==> src/rtl/exc_ctrl_pkg.sv <==
// Shared types for the exception controller: state encoding, ESR causes, MRS selects.
// Pure declarations; no timing and no flow control.
package exc_pkg;

    typedef enum logic [1:0] {
        NORMAL  = 2'b00,
        HANDLER = 2'b01,
        FAULT   = 2'b10
    } exc_state_t;

    localparam logic [3:0] ESR_IRQ     = 4'b0001;
    localparam logic [3:0] ESR_INVOP   = 4'b0010;
    localparam logic [3:0] ESR_BADERET = 4'b0100;
    localparam logic [3:0] ESR_DFAULT  = 4'b1000;

    localparam logic [1:0] MRS_ELR  = 2'b00;
    localparam logic [1:0] MRS_ESR  = 2'b01;
    localparam logic [1:0] MRS_CNT  = 2'b10;
    localparam logic [1:0] MRS_ZERO = 2'b11;

endpackage

==> src/rtl/exc_ctrl_irq_sync.sv <==
// Two-flop synchronizer for the external interrupt level; 2-cycle latency.
// No flow control: a level in, a level out.
module irq_sync (
    input  logic clk,
    input  logic reset,
    input  logic async_in,
    output logic sync_out
);

    logic meta;

    always_ff @(posedge clk or negedge reset) begin
        if (!reset) begin
            meta     <= 1'b0;
            sync_out <= 1'b0;
        end else begin
            meta     <= async_in;
            sync_out <= meta;
        end
    end

endmodule

==> src/rtl/exc_ctrl.sv <==
// LEGv8 exception controller: same-cycle redirect/flush, ELR/ESR/irq_ack update at the edge.
// No backpressure; optional saturating entry counter under EXC_COUNT_EN.
module exc_ctrl
    import exc_pkg::*;
#(
    parameter int             N          = 64,
    parameter logic [N-1:0]   EXC_VECTOR = 64'h00000000000000D8,
    parameter int             CNT_W      = 8
) (
    input  logic         clk,
    input  logic         reset,
    input  logic [N-1:0] pc,
    input  logic         NotAnInstr,
    input  logic         ERet,
    input  logic         ext_irq,
    input  logic [1:0]   mrs_sel,
    output logic         exc_taken,
    output logic         exc_flush,
    output logic         eret_taken,
    output logic [N-1:0] Exc_vector,
    output logic [N-1:0] ELR,
    output logic [3:0]   ESR,
    output logic         irq_ack,
    output logic         in_handler,
    output logic         halt,
    output logic [N-1:0] mrs_data
);

    exc_state_t       state;
    exc_state_t       state_nxt;
    logic [N-1:0]     elr_nxt;
    logic [3:0]       esr_nxt;
    logic             ack_nxt;
    logic             enter;
    logic             irq_s;
    logic [CNT_W-1:0] cnt_val;

    irq_sync u_irq_sync (
        .clk      (clk),
        .reset    (reset),
        .async_in (ext_irq),
        .sync_out (irq_s)
    );

    always_ff @(posedge clk or negedge reset) begin
        if (!reset) begin
            state   <= NORMAL;
            ELR     <= '0;
            ESR     <= '0;
            irq_ack <= 1'b0;
        end else begin
            state   <= state_nxt;
            ELR     <= elr_nxt;
            ESR     <= esr_nxt;
            irq_ack <= ack_nxt;
        end
    end

    always_comb begin
        state_nxt  = state;
        elr_nxt    = ELR;
        esr_nxt    = ESR;
        ack_nxt    = 1'b0;
        enter      = 1'b0;
        exc_taken  = 1'b0;
        exc_flush  = 1'b0;
        eret_taken = 1'b0;
        case (state)
            NORMAL: begin
                // An ERET with no handler active is as illegal as a bad opcode.
                if (NotAnInstr || ERet) begin
                    exc_taken = 1'b1;
                    exc_flush = 1'b1;
                    elr_nxt   = pc;
                    esr_nxt   = NotAnInstr ? ESR_INVOP : ESR_BADERET;
                    state_nxt = HANDLER;
                    enter     = 1'b1;
                end else if (irq_s) begin
                    // The interrupted op retires, so the handler returns past it.
                    exc_taken = 1'b1;
                    elr_nxt   = pc + N'(4);
                    esr_nxt   = ESR_IRQ;
                    ack_nxt   = 1'b1;
                    state_nxt = HANDLER;
                    enter     = 1'b1;
                end
            end
            HANDLER: begin
                if (ERet) begin
                    eret_taken = 1'b1;
                    state_nxt  = NORMAL;
                end else if (NotAnInstr) begin
                    exc_flush = 1'b1;
                    esr_nxt   = ESR_DFAULT;
                    state_nxt = FAULT;
                    enter     = 1'b1;
                end
            end
            default: begin
                // FAULT, and the unused encoding, freeze the core until reset.
                exc_flush = 1'b1;
                state_nxt = FAULT;
            end
        endcase
    end

`ifdef EXC_COUNT_EN
    logic [CNT_W-1:0] cnt;

    always_ff @(posedge clk or negedge reset) begin
        if (!reset) begin
            cnt <= '0;
        end else if (enter && (cnt != {CNT_W{1'b1}})) begin
            cnt <= cnt + CNT_W'(1);
        end
    end

    assign cnt_val = cnt;
`else
    logic unused_enter;

    assign unused_enter = enter;
    assign cnt_val      = '0;
`endif

    always_comb begin
        mrs_data = '0;
        case (mrs_sel)
            MRS_ELR: mrs_data = ELR;
            MRS_ESR: mrs_data[3:0] = ESR;
            MRS_CNT: mrs_data[CNT_W-1:0] = cnt_val;
            default: mrs_data = '0;
        endcase
    end

    assign Exc_vector = EXC_VECTOR;
    assign in_handler = (state == HANDLER);
    assign halt       = (state == FAULT);

endmodule

==> config.mk <==
export PLATFORM = ihp-sg13g2
export DESIGN_NAME = exc_ctrl
export DESIGN_NICKNAME = d
export VERILOG_FILES = /design/src/rtl/exc_ctrl_pkg.sv /design/src/rtl/exc_ctrl_irq_sync.sv /design/src/rtl/exc_ctrl.sv
export SDC_FILE = /design/constraint.sdc
export NUM_CORES = 1
export LEC_CHECK = 0
export ABC_AREA = 1
export BUFFER_PORTS_ARGS = -buffer_cell sg13g2_buf_2
export CAP_MARGIN = 30
export CORE_AREA = 18 18 159 162
export CTS_BUF_LIST = sg13g2_buf_2 sg13g2_buf_4 sg13g2_buf_8
export DETAILED_ROUTE_END_ITERATION = 7
export DIE_AREA = 0 0 177 180
export HOLD_SLACK_MARGIN = 0.15
export MAX_ROUTING_LAYER = Metal4
export PLACE_DENSITY = 0.89
export REMOVE_ABC_BUFFERS = 1
export SKIP_CTS_REPAIR_TIMING = 1
export SLEW_MARGIN = 20
export SYNTH_ARGS = -nofsm -noshare
export SYNTH_HDL_FRONTEND = slang
export SYNTH_SLANG_ARGS = --single-unit
==> constraint.sdc <==
create_clock -name clk -period 1.5 [get_ports clk]
set_input_delay 0.075 -clock clk [delete_from_list [all_inputs] [get_ports clk]]
set_output_delay 0.075 -clock clk [all_outputs]
set_load 0.02 [all_outputs]
==> ihp-sg13g2_excerpts/config.mk <==
# Some lines of ihp-sg13g2/config.mk
# A value set with ?= is a default, which the design's own settings replace.
export DONT_USE_CELLS += \
sg13g2_lgcp_1 \
sg13g2_sighold \
sg13g2_slgcp_1 \
sg13g2_dfrbp_2
export IO_PLACER_V ?= Metal2
export IO_PLACER_H ?= Metal3
export CORE_MARGIN ?= 17.5
export PLACE_DENSITY ?= 0.65
export MIN_ROUTING_LAYER    ?= Metal2
export MAX_ROUTING_LAYER    ?= Metal5
==> ihp-sg13g2_excerpts/tech.lef <==
# Some lines of ihp-sg13g2/lef/sg13g2_tech.lef
LAYER Metal2
  TYPE ROUTING ;
  DIRECTION VERTICAL ;
  PITCH 0.48 ;
  WIDTH 0.20 ;
END Metal2
LAYER Metal3
  TYPE ROUTING ;
  DIRECTION HORIZONTAL ;
  PITCH 0.42 ;
  WIDTH 0.20 ;
END Metal3
LAYER Metal4
  TYPE ROUTING ;
  DIRECTION VERTICAL ;
  PITCH 0.48 ;
  WIDTH 0.20 ;
END Metal4
LAYER Metal5
  TYPE ROUTING ;
  DIRECTION HORIZONTAL ;
  PITCH 0.42 ;
  WIDTH 0.20 ;
END Metal5
# Some lines of ihp-sg13g2/lef/sg13g2_stdcell.lef
SITE CoreSite
  CLASS CORE ;
  SIZE 0.48 BY 3.78 ;
END CoreSite
==> ihp-sg13g2_excerpts/setRC.tcl <==
# Some lines of ihp-sg13g2/setRC.tcl
# kohm/um and pF/um, for estimates until the routed wires are extracted.
set_layer_rc -layer Metal2 -resistance 2.53519E-03 -capacitance 1.69121E-04
set_layer_rc -layer Metal3 -resistance 1.54329E-03 -capacitance 1.82832E-04
set_layer_rc -layer Metal4 -resistance 6.31424E-04 -capacitance 1.66454E-04
set_layer_rc -layer Metal5 -resistance 6.84051E-04 -capacitance 8.57431E-05
set_wire_rc -signal -resistance 2.07259E-03 -capacitance 1.73072E-04
set_wire_rc -clock -resistance 2.48603E-03 -capacitance 1.44812E-04
==> ihp-sg13g2_excerpts/cells.lib <==
/* Parts of the Liberty data used for synthesis and timing (excerpt, values as in the source). It
   holds, for a selection of cell families, the type with the most instances after synthesis (run
   1). Some cells of the worst setup path after synthesis (run 1) are included. Some of that path's
   arcs have their delay table, in full. Further tables are examples, with their first few index
   points only. Everything else is left out. */
/* ihp-sg13g2/lib/sg13g2_stdcell_typ_1p20V_25C.lib */
library (sg13g2_stdcell_typ_1p20V_25C) {
  delay_model : table_lookup;
  capacitive_load_unit (1,pf);
  leakage_power_unit : "1pW";
  time_unit : "1ns";
  voltage_unit : "1V";
  input_threshold_pct_fall : 50;
  input_threshold_pct_rise : 50;
  nom_temperature : 25;
  nom_voltage : 1.2;
  output_threshold_pct_fall : 50;
  output_threshold_pct_rise : 50;
  slew_lower_threshold_pct_fall : 20;
  slew_lower_threshold_pct_rise : 20;
  slew_upper_threshold_pct_fall : 80;
  slew_upper_threshold_pct_rise : 80;
  operating_conditions (sg13g2_stdcell_typ_1p20V_25C) {
    process : 1;
    temperature : 25;
    voltage : 1.2;
  }
  lu_table_template (TIMING_DELAY_7x7ds1) {
    variable_1 : input_net_transition;
    variable_2 : total_output_net_capacitance;
  }
  power_lut_template (passive_POWER_7x1ds1) {
    variable_1 : input_transition_time;
  }
  cell (sg13g2_buf_1) {
    area : 7.2576;
    cell_leakage_power : 110.317;
    pin (X) {
      direction : "output";
      function : "A";
      max_capacitance : 0.3;
    }
    pin (A) {
      direction : "input";
      capacitance : 0.00226339;
    }
  }
  cell (sg13g2_dfrbpq_1) {
    area : 48.9888;
    cell_leakage_power : 510.516;
    pin (Q) {
      direction : "output";
      function : "IQ";
      max_capacitance : 0.3;
    }
    pin (CLK) {
      direction : "input";
      capacitance : 0.00276968;
      internal_power () {
        rise_power (passive_POWER_7x1ds1) {
          index_1 ("0.0186, 0.0966, 0.174");
          values ( \
            "0.0110468, 0.0106605, 0.0106869" \
          );
        }
      }
    }
    pin (D) {
      direction : "input";
      capacitance : 0.00141962;
    }
    pin (RESET_B) {
      direction : "input";
      capacitance : 0.00508666;
    }
    ff (IQ,IQN) {
      clear : "RESET_B'";
      clocked_on : "CLK";
      next_state : "D";
    }
  }
  cell (sg13g2_nand2_2) {
    area : 10.8864;
    pin (Y) {
      direction : "output";
      function : "!(A*B)";
      max_capacitance : 0.6;
      timing () {
        related_pin : "A";
        timing_sense : negative_unate;
        timing_type : combinational;
        cell_fall (TIMING_DELAY_7x7ds1) {
          index_1 ("0.0186, 0.0966, 0.174, 0.3294, 0.6408, 1.263, 2.5074");
          index_2 ("0.001, 0.0468, 0.078, 0.1296, 0.216, 0.36, 0.6");
          values ( \
            "0.027759, 0.128487, 0.194985, 0.3049, 0.488909, 0.795165, 1.30555", \
            "0.0486642, 0.169885, 0.237191, 0.347275, 0.531201, 0.837848, 1.34838", \
            "0.0604594, 0.205843, 0.277278, 0.388975, 0.572965, 0.879277, 1.39052", \
            "0.0763355, 0.262417, 0.345925, 0.467489, 0.655471, 0.962134, 1.4726", \
            "0.099341, 0.346731, 0.452737, 0.598365, 0.809961, 1.12933, 1.64114", \
            "0.131764, 0.467953, 0.607116, 0.796369, 1.05556, 1.42464, 1.97195", \
            "0.178595, 0.631576, 0.82412, 1.07624, 1.41814, 1.88283, 2.53313" \
          );
        }
      }
    }
    pin (A) {
      direction : "input";
      capacitance : 0.00559162;
    }
    pin (B) {
      direction : "input";
      capacitance : 0.00571313;
    }
  }
  cell (sg13g2_nor2_1) {
    area : 7.2576;
    cell_leakage_power : 82.9235;
    pin (Y) {
      direction : "output";
      function : "!(A+B)";
      max_capacitance : 0.3;
    }
    pin (A) {
      direction : "input";
      capacitance : 0.00304068;
    }
    pin (B) {
      direction : "input";
      capacitance : 0.00291906;
    }
  }
  cell (sg13g2_nor3_2) {
    area : 16.3296;
    pin (Y) {
      direction : "output";
      function : "!(A+B+C)";
      max_capacitance : 0.6;
      timing () {
        related_pin : "C";
        timing_sense : negative_unate;
        timing_type : combinational;
        cell_rise (TIMING_DELAY_7x7ds1) {
          index_1 ("0.0186, 0.0966, 0.174, 0.3294, 0.6408, 1.263, 2.5074");
          index_2 ("0.001, 0.0468, 0.078, 0.1296, 0.216, 0.36, 0.6");
          values ( \
            "0.0462979, 0.253526, 0.390759, 0.617562, 0.997037, 1.62928, 2.68308", \
            "0.0695274, 0.282839, 0.420789, 0.648393, 1.02916, 1.66096, 2.71514", \
            "0.0837911, 0.313448, 0.451341, 0.678827, 1.05892, 1.69223, 2.74592", \
            "0.103388, 0.372808, 0.514885, 0.74282, 1.1224, 1.75539, 2.80949", \
            "0.131708, 0.469908, 0.631673, 0.872589, 1.25616, 1.88833, 2.94145", \
            "0.171893, 0.606864, 0.806901, 1.08925, 1.50625, 2.1514, 3.20189", \
            "0.229713, 0.794729, 1.05377, 1.40776, 1.91268, 2.63493, 3.73142" \
          );
        }
      }
    }
    pin (A) {
      direction : "input";
      capacitance : 0.00575969;
    }
    pin (B) {
      direction : "input";
      capacitance : 0.0057518;
    }
    pin (C) {
      direction : "input";
      capacitance : 0.00557185;
    }
  }
}
**Cells and area after synthesis (run 1), for the excerpt's cell types**

Instances and area:

| cell type | count | total area (µm²) |
|---|---|---|
| nor2_1 | 89 | 645.9 |
| buf_1 | 86 | 624.2 |
| dfrbpq_1 | 73 | 3576.2 |
| nor3_2 | 5 | 81.6 |
| nand2_2 | 1 | 10.9 |
| other types (21) | 407 | 3614.3 |
| total | 661 | 8553.1 |

**Worst setup path after synthesis (run 1), arc by arc**

OpenSTA, ideal clock, no wires.

- Kind: input to register
- Input arrival: 0.0750 ns

Arc by arc:

| cell type | timing arc | edge in and out | input slew (ns) | fanout | load capacitance (pF) | arc delay (ns) | output arrival (ns) |
|---|---|---|---|---|---|---|---|
| inv_4 | A->Y | fall->rise | 0.0000 | 4 | 0.0150 | 0.0225 | 0.0975 |
| nand2_2 | A->Y | rise->fall | 0.0197 | 5 | 0.0171 | 0.0636 | 0.1611 |
| nor2_2 | B->Y | fall->rise | 0.0620 | 3 | 0.0088 | 0.0687 | 0.2298 |
| nand3_1 | A->Y | rise->fall | 0.0609 | 4 | 0.0139 | 0.1397 | 0.3695 |
| nor3_2 | C->Y | fall->rise | 0.1399 | 3 | 0.0109 | 0.1257 | 0.4952 |
| nand4_1 | A->Y | rise->fall | 0.1201 | 4 | 0.0161 | 0.2177 | 0.7129 |
| nor3_2 | C->Y | fall->rise | 0.2155 | 2 | 0.0080 | 0.1259 | 0.8388 |
| nand3_1 | A->Y | rise->fall | 0.1141 | 3 | 0.0133 | 0.1565 | 0.9953 |
| nor3_2 | C->Y | fall->rise | 0.1419 | 5 | 0.0168 | 0.1548 | 1.1500 |
| nand2_1 | A->Y | rise->fall | 0.1539 | 1 | 0.0028 | 0.0731 | 1.2231 |
| nand2_1 | A->Y | fall->rise | 0.0530 | 1 | 0.0029 | 0.0383 | 1.2614 |
| nand3_1 | A->Y | rise->fall | 0.0293 | 1 | 0.0028 | 0.0588 | 1.3202 |
| nand2_1 | A->Y | fall->rise | 0.0521 | 1 | 0.0014 | 0.0331 | 1.3532 |

- Arrival time: 1.3532 ns
- Data required time: 1.3825 ns
- Slack: 0.0292 ns

==> impl_metrics.env, run 1 <==
export IMPL_maxSlewHeadroom_pct=90.9
export IMPL_drt_initial_drc_count=282
export IMPL_cpPeakStageDelay_ns=0.36
export IMPL_antenna_found_initial=0
export IMPL_routed_via_density=5.17
export IMPL_dp_cells=950
export IMPL_worst_pin_slew_ns=0.229
export IMPL_start_kind="input port"
export IMPL_report_final_slew_viol_count=0
export IMPL_final_hold_violation_count=0
export IMPL_grt_pass1_wl_mm=36.1
export IMPL_wl_metal4_um=858
export IMPL_syn_inst=661
export IMPL_dieWidth_um=177
export IMPL_clock_latency_ns=0.23
export IMPL_htreeDepth=4
export IMPL_cts_root_buf="buf_8"
export IMPL_drtPass1Iterations=4
export IMPL_skew_ns=0.00659
export IMPL_hpwl_mm=20.7
export IMPL_synth_area_leaders="dfrbpq_1 (42%), nor2_1 (7.6%), buf_1 (7.3%), nor2b_1 (5.6%), nand2_1 (5.4%)"
export IMPL_crit_type="input port to register"
export IMPL_critPathMaxFanout=3
export IMPL_finalSetupTns_ns=0
export IMPL_die_h_um=180
export IMPL_hold_path_class="input port to register"
export IMPL_dr_wl_metal3_mm=10.8
export IMPL_cts_tree="built"
export IMPL_yosys_area_top_type_share_pct=41.8
export IMPL_ys_seq_elements=73
export IMPL_vias=5359
export IMPL_drive_gt1_share_pct=24.3
export IMPL_use_metal2_pct=25.1
export IMPL_rsz0062_at_grt="yes"
export IMPL_grt_ovfl_total=0
export IMPL_drv_cap=0
export IMPL_grtUsageTotal_pct=13.7
export IMPL_die_area_um2=31900
export IMPL_io_pins=273
export IMPL_clockBufferDepth=2
export IMPL_violations="fanout limit"
export IMPL_finalCritPeriodShare_pct=93.6
export IMPL_power_density_nw_per_um2=354
export IMPL_drv_fanout=1
export IMPL_endpoint_kind="register"
export IMPL_yosys_warnings=1
export IMPL_dominantRegCellSynth="dfrbpq_1"
export IMPL_row_count=37
export IMPL_netlist_area_um2=8550
export IMPL_avgSynthCellArea_um2=12.9
export IMPL_leakage_nw=534
export IMPL_wl_mm=26.3
export IMPL_fin_cells=1036
export IMPL_place_congestion=0.740
export IMPL_critPathSlowestCell="dlygate4sd3_1"
export IMPL_n_tap_cell=0
export IMPL_setup_viol=0
export IMPL_grt_busiest_layer="Metal2"
export IMPL_worstPathArrival_ns=1.51
export IMPL_yosysMostFrequentCell="nor2_1"
export IMPL_wl_per_cell_um=25.4
export IMPL_status="finished with violations"
export IMPL_metal2_length_mm=14.6
export IMPL_synth_cell_types=26
export IMPL_yosys_top_cells_count="nor2_1 (89), buf_1 (86), dfrbpq_1 (73)"
export IMPL_syn_to_final_growth_pct=46.7
export IMPL_period_needed_ns=1.40
export IMPL_grt_max_degree=17
export IMPL_cts_buffers=17
export IMPL_required_ns=1.60
export IMPL_cts_clk_slew_worst_paths_ns=0.03
export IMPL_nets=1102
export IMPL_grt_pass1_vias=5096
export IMPL_fmax_mhz=712
export IMPL_cts_sinks=73
export IMPL_ir_drop_mv=3.37
export IMPL_drcViolationCount=0
export IMPL_num_antenna_cells=0
export IMPL_synth_top_cell_by_area="dfrbpq_1"
export IMPL_core_area_um2=19700
export IMPL_start_util_pct=43.5
export IMPL_use_metal4_pct=0
export IMPL_drtAntennaViolNets=0
export IMPL_crit_chain="dlygate4sd3_1 -> buf_2 -> nand2_1 -> inv_1 -> nand3_1 -> nor2_1 -> nand3_1 -> buf_1 -> buf_1 -> nor2_1 -> xnor2_1 -> a21oi_1"
export IMPL_io_buffers=208
export IMPL_use_metal3_pct=15.4
export IMPL_ys_seq_area_share_pct=41.8
==> registers in the layout, summed over array words and instances (netlist names) <==
name / cells
irq_ack: 1
state: 2
u_irq_sync.meta: 1
u_irq_sync.sync_out: 1
ESR: 4
ELR: 64
==> layer usage <==
metal	share of wire (%)	vias to the layer above
Metal4	3.3	0
Metal2	56	2431
Metal3	41	153
Metal1	-	2775
Metal5	0	-
==> final timing paths <==
path | from | end | slack (ns) | cells past startpoint
max in group asynchronous | reset | ELR[14]$_DFFE_PN0P_ | 0.56 | 4
worst max register to register | state[0]$_DFFE_PN0P_ | ESR[2]$_DFFE_PN0P_ | 0.20 | 8
worst min-delay path | pc[29] | ELR[29]$_DFFE_PN0P_ | 0.13 | 4
min in group asynchronous | reset | ELR[51]$_DFFE_PN0P_ | 0.46 | 2
worst min register to register | u_irq_sync.meta$_DFF_PN0_ | u_irq_sync.sync_out$_DFF_PN0_ | 0.19 | 0
worst max-delay path | pc[43] | ELR[51]$_DFFE_PN0P_ | 0.1 | 12
==> area by class of cell <==
cell class,instances,area (um2)
clock buffer,17,401
clock inverter,7,38.1
fill,1023,7120
inverter,74,414
multi-input combinational,425,3940
sequential,73,3580
tie,64,464
timing repair buffer,376,3710
==> kinds of logic (layout without fill, tap and decap cells) <==
group	count (synthesis)	count (layout)	synth area share, %
other	2	64	0.170
buffers and inverters	161	474	12.2
and+or+nand+nor	301	301	29.8
xor gates and xnor gates	44	44	7.47
DFF	73	73	41.8
AOI/OAI and AO/OA	80	80	8.53
==> report_power, final <==
group	total [mW]	internal [mW]	switching (mW)
clock network	1.40	0.838	0.563
logic	0.464	0.200	0.264
registers	2.57	2.57	0.000367
==> per-stage QoR <==
step / hold slack [ns] / power (mW) / setup WS (ns) / utilization, % / cell area (um2)
after global routing: 0.158 / 4.57 / -0.0575 / 63.8 / 12500
final: 0.130 / 4.44 / 0.0954 / 63.8 / 12500
after detailed placement: 0.167 / 2.95 / -0.229 / 56.3 / 11100
after global placement: 0.167 / 2.94 / -0.114 / 56.3 / 11100
after CTS: -0.0779 / 4.35 / 0.0202 / 58.5 / 11500
after floorplan: 0.107 / 2.76 / -0.872 / - / 8370
==> worst max-delay path: cells and delay by family <==
| kind | cells | cell delay [ns] |
|---|---|---|
| AOI/OAI and AO/OA | 1 | 0.08 |
| xor gates and xnor gates | 1 | 0.11 |
| and+or+nand+nor | 5 | 0.55 |
| buffers and inverters | 5 | 0.69 |
==> cell usage in the layout, fill, tap and decap left out <==
cell type | netlist | final
nand2b_1 | 8 | 8
nor2_1 | 89 | 87
buf_8 | 0 | 20
inv_1 | 72 | 79
nor3_2 | 5 | 6
tiehi | 1 | 4
xnor2_1 | 27 | 27
dlygate4sd3_1 | 0 | 58
xor2_1 | 17 | 17
nand2_1 | 64 | 60
o21ai_1 | 30 | 30
and3_1 | 4 | 4
tielo | 1 | 60
nand4_1 | 9 | 9
buf_4 | 0 | 3
nand3b_1 | 3 | 3
nor4_1 | 6 | 6
inv_4 | 2 | 2
nor3_1 | 16 | 15
buf_2 | 1 | 212
a21oi_1 | 49 | 49
buf_1 | 86 | 100
dfrbpq_1 | 73 | 73
nor2b_1 | 53 | 53
nor2_2 | 2 | 4
and2_1 | 2 | 2
nand2_2 | 1 | 5
nand3_1 | 39 | 39
a21o_1 | 1 | 1
(Power assumes the default switching activity.)
==> inputs of run 2 (changes only) <==
- CORE_AREA: 18 18 159 162 -> 18 18 166 169
- DIE_AREA: 0 0 177 180 -> 0 0 184 187
- PLACE_DENSITY: 0.89 -> 0.82
==> impl_metrics.env, run 2 (synthesis gave the netlist of run 1 again) <==
export IMPL_clock_latency_ns=0.23
export IMPL_grt_pass1_vias=5117
export IMPL_drive_gt1_share_pct=24.7
export IMPL_worst_pin_slew_ns=0.259
export IMPL_critPathMaxFanout=5
export IMPL_drtPass1Iterations=4
export IMPL_dpl_cell_area_um2=11100
export IMPL_clockBufferDepth=2
export IMPL_dp_cells=954
export IMPL_finalWorstSetupSlack_ns=0.143
export IMPL_dieWidth_um=184
export IMPL_finalSetupTns_ns=0
export IMPL_cpPeakStageDelay_ns=0.19
export IMPL_ir_drop_mv=7.41
export IMPL_drv_cap=0
export IMPL_pre_cts_ws_ns=-0.165
export IMPL_worstPathArrival_ns=1.46
export IMPL_utilization_pct=57.4
export IMPL_die_h_um=187
export IMPL_nets=1097
export IMPL_grt_ovfl_total=0
export IMPL_start_util_pct=39.4
export IMPL_path_common_cell="nand2_1"
export IMPL_start_kind="input port"
export IMPL_crit_chain="buf_2 -> nand2_1 -> nor2_2 -> nand3_1 -> nor3_2 -> nand4_1 -> buf_4 -> nor3_2 -> nand3_1 -> nor3_2 -> nand2_1 -> nand2_1 -> nand3_1 -> nand2_1"
export IMPL_cts_sinks=73
export IMPL_drcViolationCount=0
export IMPL_syn_to_final_growth_pct=45.7
export IMPL_period_needed_ns=1.36
export IMPL_mostFrequentLayoutCells="buf_2 (217), buf_1 (96), nor2_1 (87)"
export IMPL_wl_per_cell_um=24.5
export IMPL_final_hold_violation_count=0
export IMPL_fin_cells=1031
export IMPL_cts_tree="built"
export IMPL_drt_initial_drc_count=272
export IMPL_n_tap_cell=0
export IMPL_vias=5187
export IMPL_hpwl_mm=20.3
export IMPL_report_final_slew_viol_count=0
export IMPL_htreeDepth=4
export IMPL_die_area_um2=34400
export IMPL_cts_buffers=17
export IMPL_num_fill_cells=1207
export IMPL_antenna_found_initial=0
export IMPL_cts_root_buf="buf_8"
export IMPL_violations="fanout limit"
export IMPL_top_regs="ELR x64, ESR x4, state x2"
export IMPL_routed_via_density=5.03
export IMPL_fin_hold_ws_ns=0.121
export IMPL_critPathSlowestCell="nor3_2"
export IMPL_grtUsageTotal_pct=12.4
export IMPL_maxSlewHeadroom_pct=89.7
export IMPL_place_congestion=0.767
export IMPL_skew_ns=0.00410
export IMPL_wl_mm=25.2
export IMPL_status="finished with violations"
export IMPL_final_common_cell="buf_2"
export IMPL_hold_path_class="input port to register"
export IMPL_crit_type="input port to register"
export IMPL_finalCritPeriodShare_pct=90.4
export IMPL_num_antenna_cells=0
export IMPL_setup_viol=0
export IMPL_drtAntennaViolNets=0
export IMPL_top_register="ELR"
export IMPL_power_density_nw_per_um2=354
export IMPL_cts_clk_slew_worst_paths_ns=0.03
export IMPL_design_area_um2=12500
export IMPL_drv_fanout=1
export IMPL_io_pins=273
export IMPL_rsz0062_at_grt="yes"
export IMPL_row_count=39
export IMPL_largest_register_ffs=64
export IMPL_io_buffers=208
export IMPL_grt_pass1_wl_mm=35.2
export IMPL_core_area_um2=21700
export IMPL_endpoint_kind="register"
export IMPL_leakage_nw=660
export IMPL_p_total_mw=4.41
export IMPL_grt_max_degree=17
export IMPL_r2r_slack_ns=0.31
export IMPL_required_ns=1.60
export IMPL_fmax_mhz=737
run 2: cell types whose count changed in the layout (fill, tap and decap cells not counted):
cell and delta:
nand2_2 -1, nand2_1 +1, nor4_1 -1, buf_1 -4, nor3_2 -1, nor3_1 +1, nor4_2 +1, buf_2 +5
dlygate4sd3_1 -5, buf_8 -1
run 2: where the power goes:
group / switching (mW) / internal [mW] / total (mW)
registers: 0.000325 / 2.57 / 2.57
logic: 0.263 / 0.192 / 0.455
clock network: 0.542 / 0.837 / 1.38
run 2: layer usage:
layer	track usage (%)	up-vias	routed length, um
Metal5	-	-	0
Metal4	0	0	441
Metal3	14.6	75	10900
Metal2	22.0	2350	13900
Metal1	-	2762	-
run 2: final cells by class:
| class | count | area, um2 | area share (%) |
|---|---|---|---|
| timing repair buffer | 371 | 3620 | 29.1 |
| sequential | 73 | 3580 | 28.7 |
| tie | 64 | 464 | 3.73 |
| clock inverter | 7 | 38.1 | 0.306 |
| multi-input combinational | 425 | 3940 | 31.7 |
| inverter | 74 | 414 | 3.32 |
| clock buffer | 17 | 401 | 3.22 |
run 2: worst paths after layout:
kind                                                 from                            end  cells after the start
worst max-delay path                                pc[6]            ELR[59]$_DFFE_PN0P_                     14
worst min-delay path                               pc[33]            ELR[33]$_DFFE_PN0P_                      3
worst max register to register       state[0]$_DFFE_PN0P_              irq_ack$_DFF_PN0_                      5
max in group asynchronous                           reset            ELR[13]$_DFFE_PN0P_                      4
worst min register to register  u_irq_sync.meta$_DFF_PN0_  u_irq_sync.sync_out$_DFF_PN0_                      0
min in group asynchronous                           reset            ELR[54]$_DFFE_PN0P_                      2
run 2: critical path, delay by kind of cell:
family | cells | cell delay (ns)
simple gates | 12 | 1.21
buf+inv | 2 | 0.18
==> inputs of run 3 (changes only) <==
- ABC_AREA: 1 -> not set
- CORE_AREA: 18 18 166 169 -> 18 18 173 176
- DIE_AREA: 0 0 184 187 -> 0 0 191 194
- PLACE_DENSITY: 0.82 -> 0.81
==> impl_metrics.env, run 3 <==
export IMPL_status="finished with violations"
export IMPL_violations="fanout limit"
export IMPL_yosysMostFrequentCell="and2_1"
export IMPL_nets=1093
export IMPL_avgSynthCellArea_um2=13.6
export IMPL_top_register="ELR"
export IMPL_critPathMaxFanout=5
export IMPL_drcViolationCount=0
export IMPL_setup_viol=0
export IMPL_rsz0062_at_grt="no"
export IMPL_power_density_nw_per_um2=690
export IMPL_report_final_slew_viol_count=0
export IMPL_use_metal2_pct=22.7
export IMPL_hold_depth=5
export IMPL_num_fill_cells=1380
export IMPL_synth_cell_types=33
export IMPL_hold_path_class="input port to register"
export IMPL_utilization_pct=54.3
export IMPL_synth_comb_area_leader="simple AND/OR/NAND/NOR gates"
export IMPL_n_tap_cell=0
export IMPL_finalCritPeriodShare_pct=94.9
export IMPL_drt_initial_drc_count=323
export IMPL_start_util_pct=39.5
export IMPL_synth_top_cell_by_area="dfrbpq_1"
export IMPL_largest_register_ffs=64
export IMPL_cts_buffers=17
export IMPL_p_comb_share_pct=36.0
export IMPL_skew_ns=0.00384
export IMPL_fmax_mhz=702
export IMPL_min_from="pc[26]"
export IMPL_maxSlewHeadroom_pct=87.1
export IMPL_cts_root_buf="buf_8"
export IMPL_worst_pin_slew_ns=0.324
export IMPL_routed_via_density=5.48
export IMPL_clockBufferDepth=2
export IMPL_r2r_cells=6
export IMPL_worstPathArrival_ns=1.52
export IMPL_syn_to_final_growth_pct=37.5
export IMPL_grt_ovfl_total=0
export IMPL_whs_endpoint="ELR[27]$_DFFE_PN0P_"
export IMPL_dominantRegCellSynth="dfrbpq_1"
export IMPL_r2r_start="u_irq_sync.sync_out$_DFF_PN0_"
export IMPL_crit_type="input port to register"
export IMPL_synth_simple_area_share_pct=35.2
export IMPL_io_buffers=208
export IMPL_synth_area_leaders="dfrbpq_1 (38%), and2_1 (8.7%), o21ai_1 (6.7%), buf_1 (6.5%), nand2_1 (6.3%)"
export IMPL_wl_per_cell_um=26.3
export IMPL_yosys_top_cells_count="and2_1 (91), buf_1 (85), nand2_1 (82)"
export IMPL_drtPass1Iterations=5
export IMPL_final_hold_violation_count=0
export IMPL_p_int_mw=6.04
export IMPL_leakage_nw=772
export IMPL_period_needed_ns=1.42
export IMPL_p_clk_share_pct=15.5
export IMPL_synthMuxAreaShare_pct=0.767
export IMPL_start_kind="input port"
export IMPL_drv_cap=0
export IMPL_vias=5625
export IMPL_p_switching_mw=2.93
export IMPL_num_antenna_cells=0
export IMPL_dieWidth_um=191
export IMPL_synth_compound_area_share_pct=8.67
export IMPL_yosys_area_top_type_share_pct=37.8
export IMPL_required_ns=1.60
export IMPL_drtAntennaViolNets=0
export IMPL_rr_endpoint="ELR[10]$_DFFE_PN0P_"
export IMPL_cts_tree="built"
export IMPL_htreeDepth=4
export IMPL_p_sw_share_pct=32.7
export IMPL_clock_latency_ns=0.23
export IMPL_use_metal4_pct=0.528
export IMPL_ir_drop_mv=15.1
export IMPL_netlist_area_um2=9460
export IMPL_synth_xor_area_share_pct=4.91
export IMPL_yosys_warnings=1
export IMPL_die_area_um2=37100
export IMPL_endpoint_kind="register"
export IMPL_seq_power_share_pct=48.5
export IMPL_ys_seq_area_share_pct=37.8
export IMPL_core_area_um2=24000
export IMPL_place_congestion=0.748
export IMPL_final_common_cell="buf_2"
export IMPL_cts_clk_slew_worst_paths_ns=0.03
export IMPL_antenna_found_initial=0
export IMPL_syn_inst=694
export IMPL_die_h_um=194
export IMPL_io_pins=273
export IMPL_grt_pass1_vias=5353
export IMPL_grt_busiest_layer="Metal2"
export IMPL_top_regs="ELR x64, ESR x4, state x2"
export IMPL_r2r_slack_ns=0.23
export IMPL_finalWorstSetupSlack_ns=0.0761
export IMPL_row_count=41
export IMPL_hpwl_mm=21.1
export IMPL_grtUsageTotal_pct=12.5
export IMPL_grt_pass1_wl_mm=37.5
export IMPL_wl_mm=27.0
export IMPL_use_metal3_pct=13.8
export IMPL_drive_gt1_share_pct=23.6
export IMPL_drv_fanout=1
export IMPL_pre_cts_ws_ns=0.0998
export IMPL_ys_seq_elements=73
export IMPL_cts_sinks=73
export IMPL_mostFrequentLayoutCells="buf_2 (217), and2_1 (91), nand2_1 (82)"
export IMPL_grt_max_degree=17
run 3: cell types whose count changed after synthesis, sizes merged, moves of 19 or more:
cell	before	now
a21oi	49	13
and2	2	91
buf	87	121
inv	74	18
nand3	39	58
nor2	91	12
nor2b	53	2
o21ai	30	70
run 3: stage by stage:
stage / total power, mW / area (um2) / hold slack [ns] / setup TNS (ns) / cells
floorplan: 6.09 / 8820 / 0.107 / -204.98 / 635
global placement: 7.41 / 11400 / 0.171 / 0 / 931
detailed placement: 7.49 / 11400 / 0.177 / 0 / 931
CTS: 8.89 / 11800 / -0.0778 / 0 / 955
global route: 9.50 / 13000 / 0.151 / 0 / 1027
finish: 8.98 / 13000 / 0.159 / 0 / 1027
run 3: worst max path at each step:
stage                          from                   to  slack (ns)  cells after the start
2_1_floorplan            NotAnInstr  ELR[59]$_DFFE_PN0P_       -3.94                      6
3_3_place_gp                 pc[34]  ELR[62]$_DFFE_PN0P_        0.08                      8
3_5_place_dp                 pc[34]  ELR[60]$_DFFE_PN0P_         0.1                      8
4_1_cts        state[0]$_DFFE_PN0P_            exc_taken        0.12                      6
5_1_grt                      pc[44]  ELR[60]$_DFFE_PN0P_        0.02                      9
6_report                 NotAnInstr  ELR[14]$_DFFE_PN0P_        0.08                      8
run 3: power by group through the flow:
stage | clock network, mW | logic [mW] | registers [mW]
final | 1.39 | 3.23 | 4.35
after floorplan | 0 | 1.38 | 4.71
after CTS | 1.42 | 3.11 | 4.36
after global placement | 0 | 3.05 | 4.36
after global routing | 1.50 | 3.54 | 4.46
after detailed placement | 0 | 3.11 | 4.38
run 3: layout make-up:
cell class	count	area, um2	area share, %
Clock inverter	7	38.1	0.293
Timing Repair Buffer	368	3750	28.8
Sequential cell	73	3580	27.5
Inverter	18	99.8	0.767
Clock buffer	17	401	3.08
Multi-Input combinational cell	480	4680	36.0
Tie cell	64	464	3.57
run 3: kinds of logic (layout without fill, tap and decap cells):
family          after synthesis  after routing
simple gates                355            355
buf+inv                     139            410
compound gates               89             89
flops                        73             73
xor+xnor                     32             32
mux                           4              4
other cells                   2             64
run 3: metal layers:
| layer | routed length, um | vias up |
|---|---|---|
| Metal2 | 14700 | 2530 |
| Metal1 | - | 2951 |
| Metal4 | 994 | 0 |
| Metal3 | 11300 | 144 |
| Metal5 | 0 | - |
run 3: critical path, cell delays in order:
cell,delay [ns]
buf_2,0.07
or2_1,0.12
buf_1,0.12
nor4_2,0.32
nand4_1,0.20
xor2_1,0.14
dlygate4sd3_1,0.41
o21ai_1,0.07
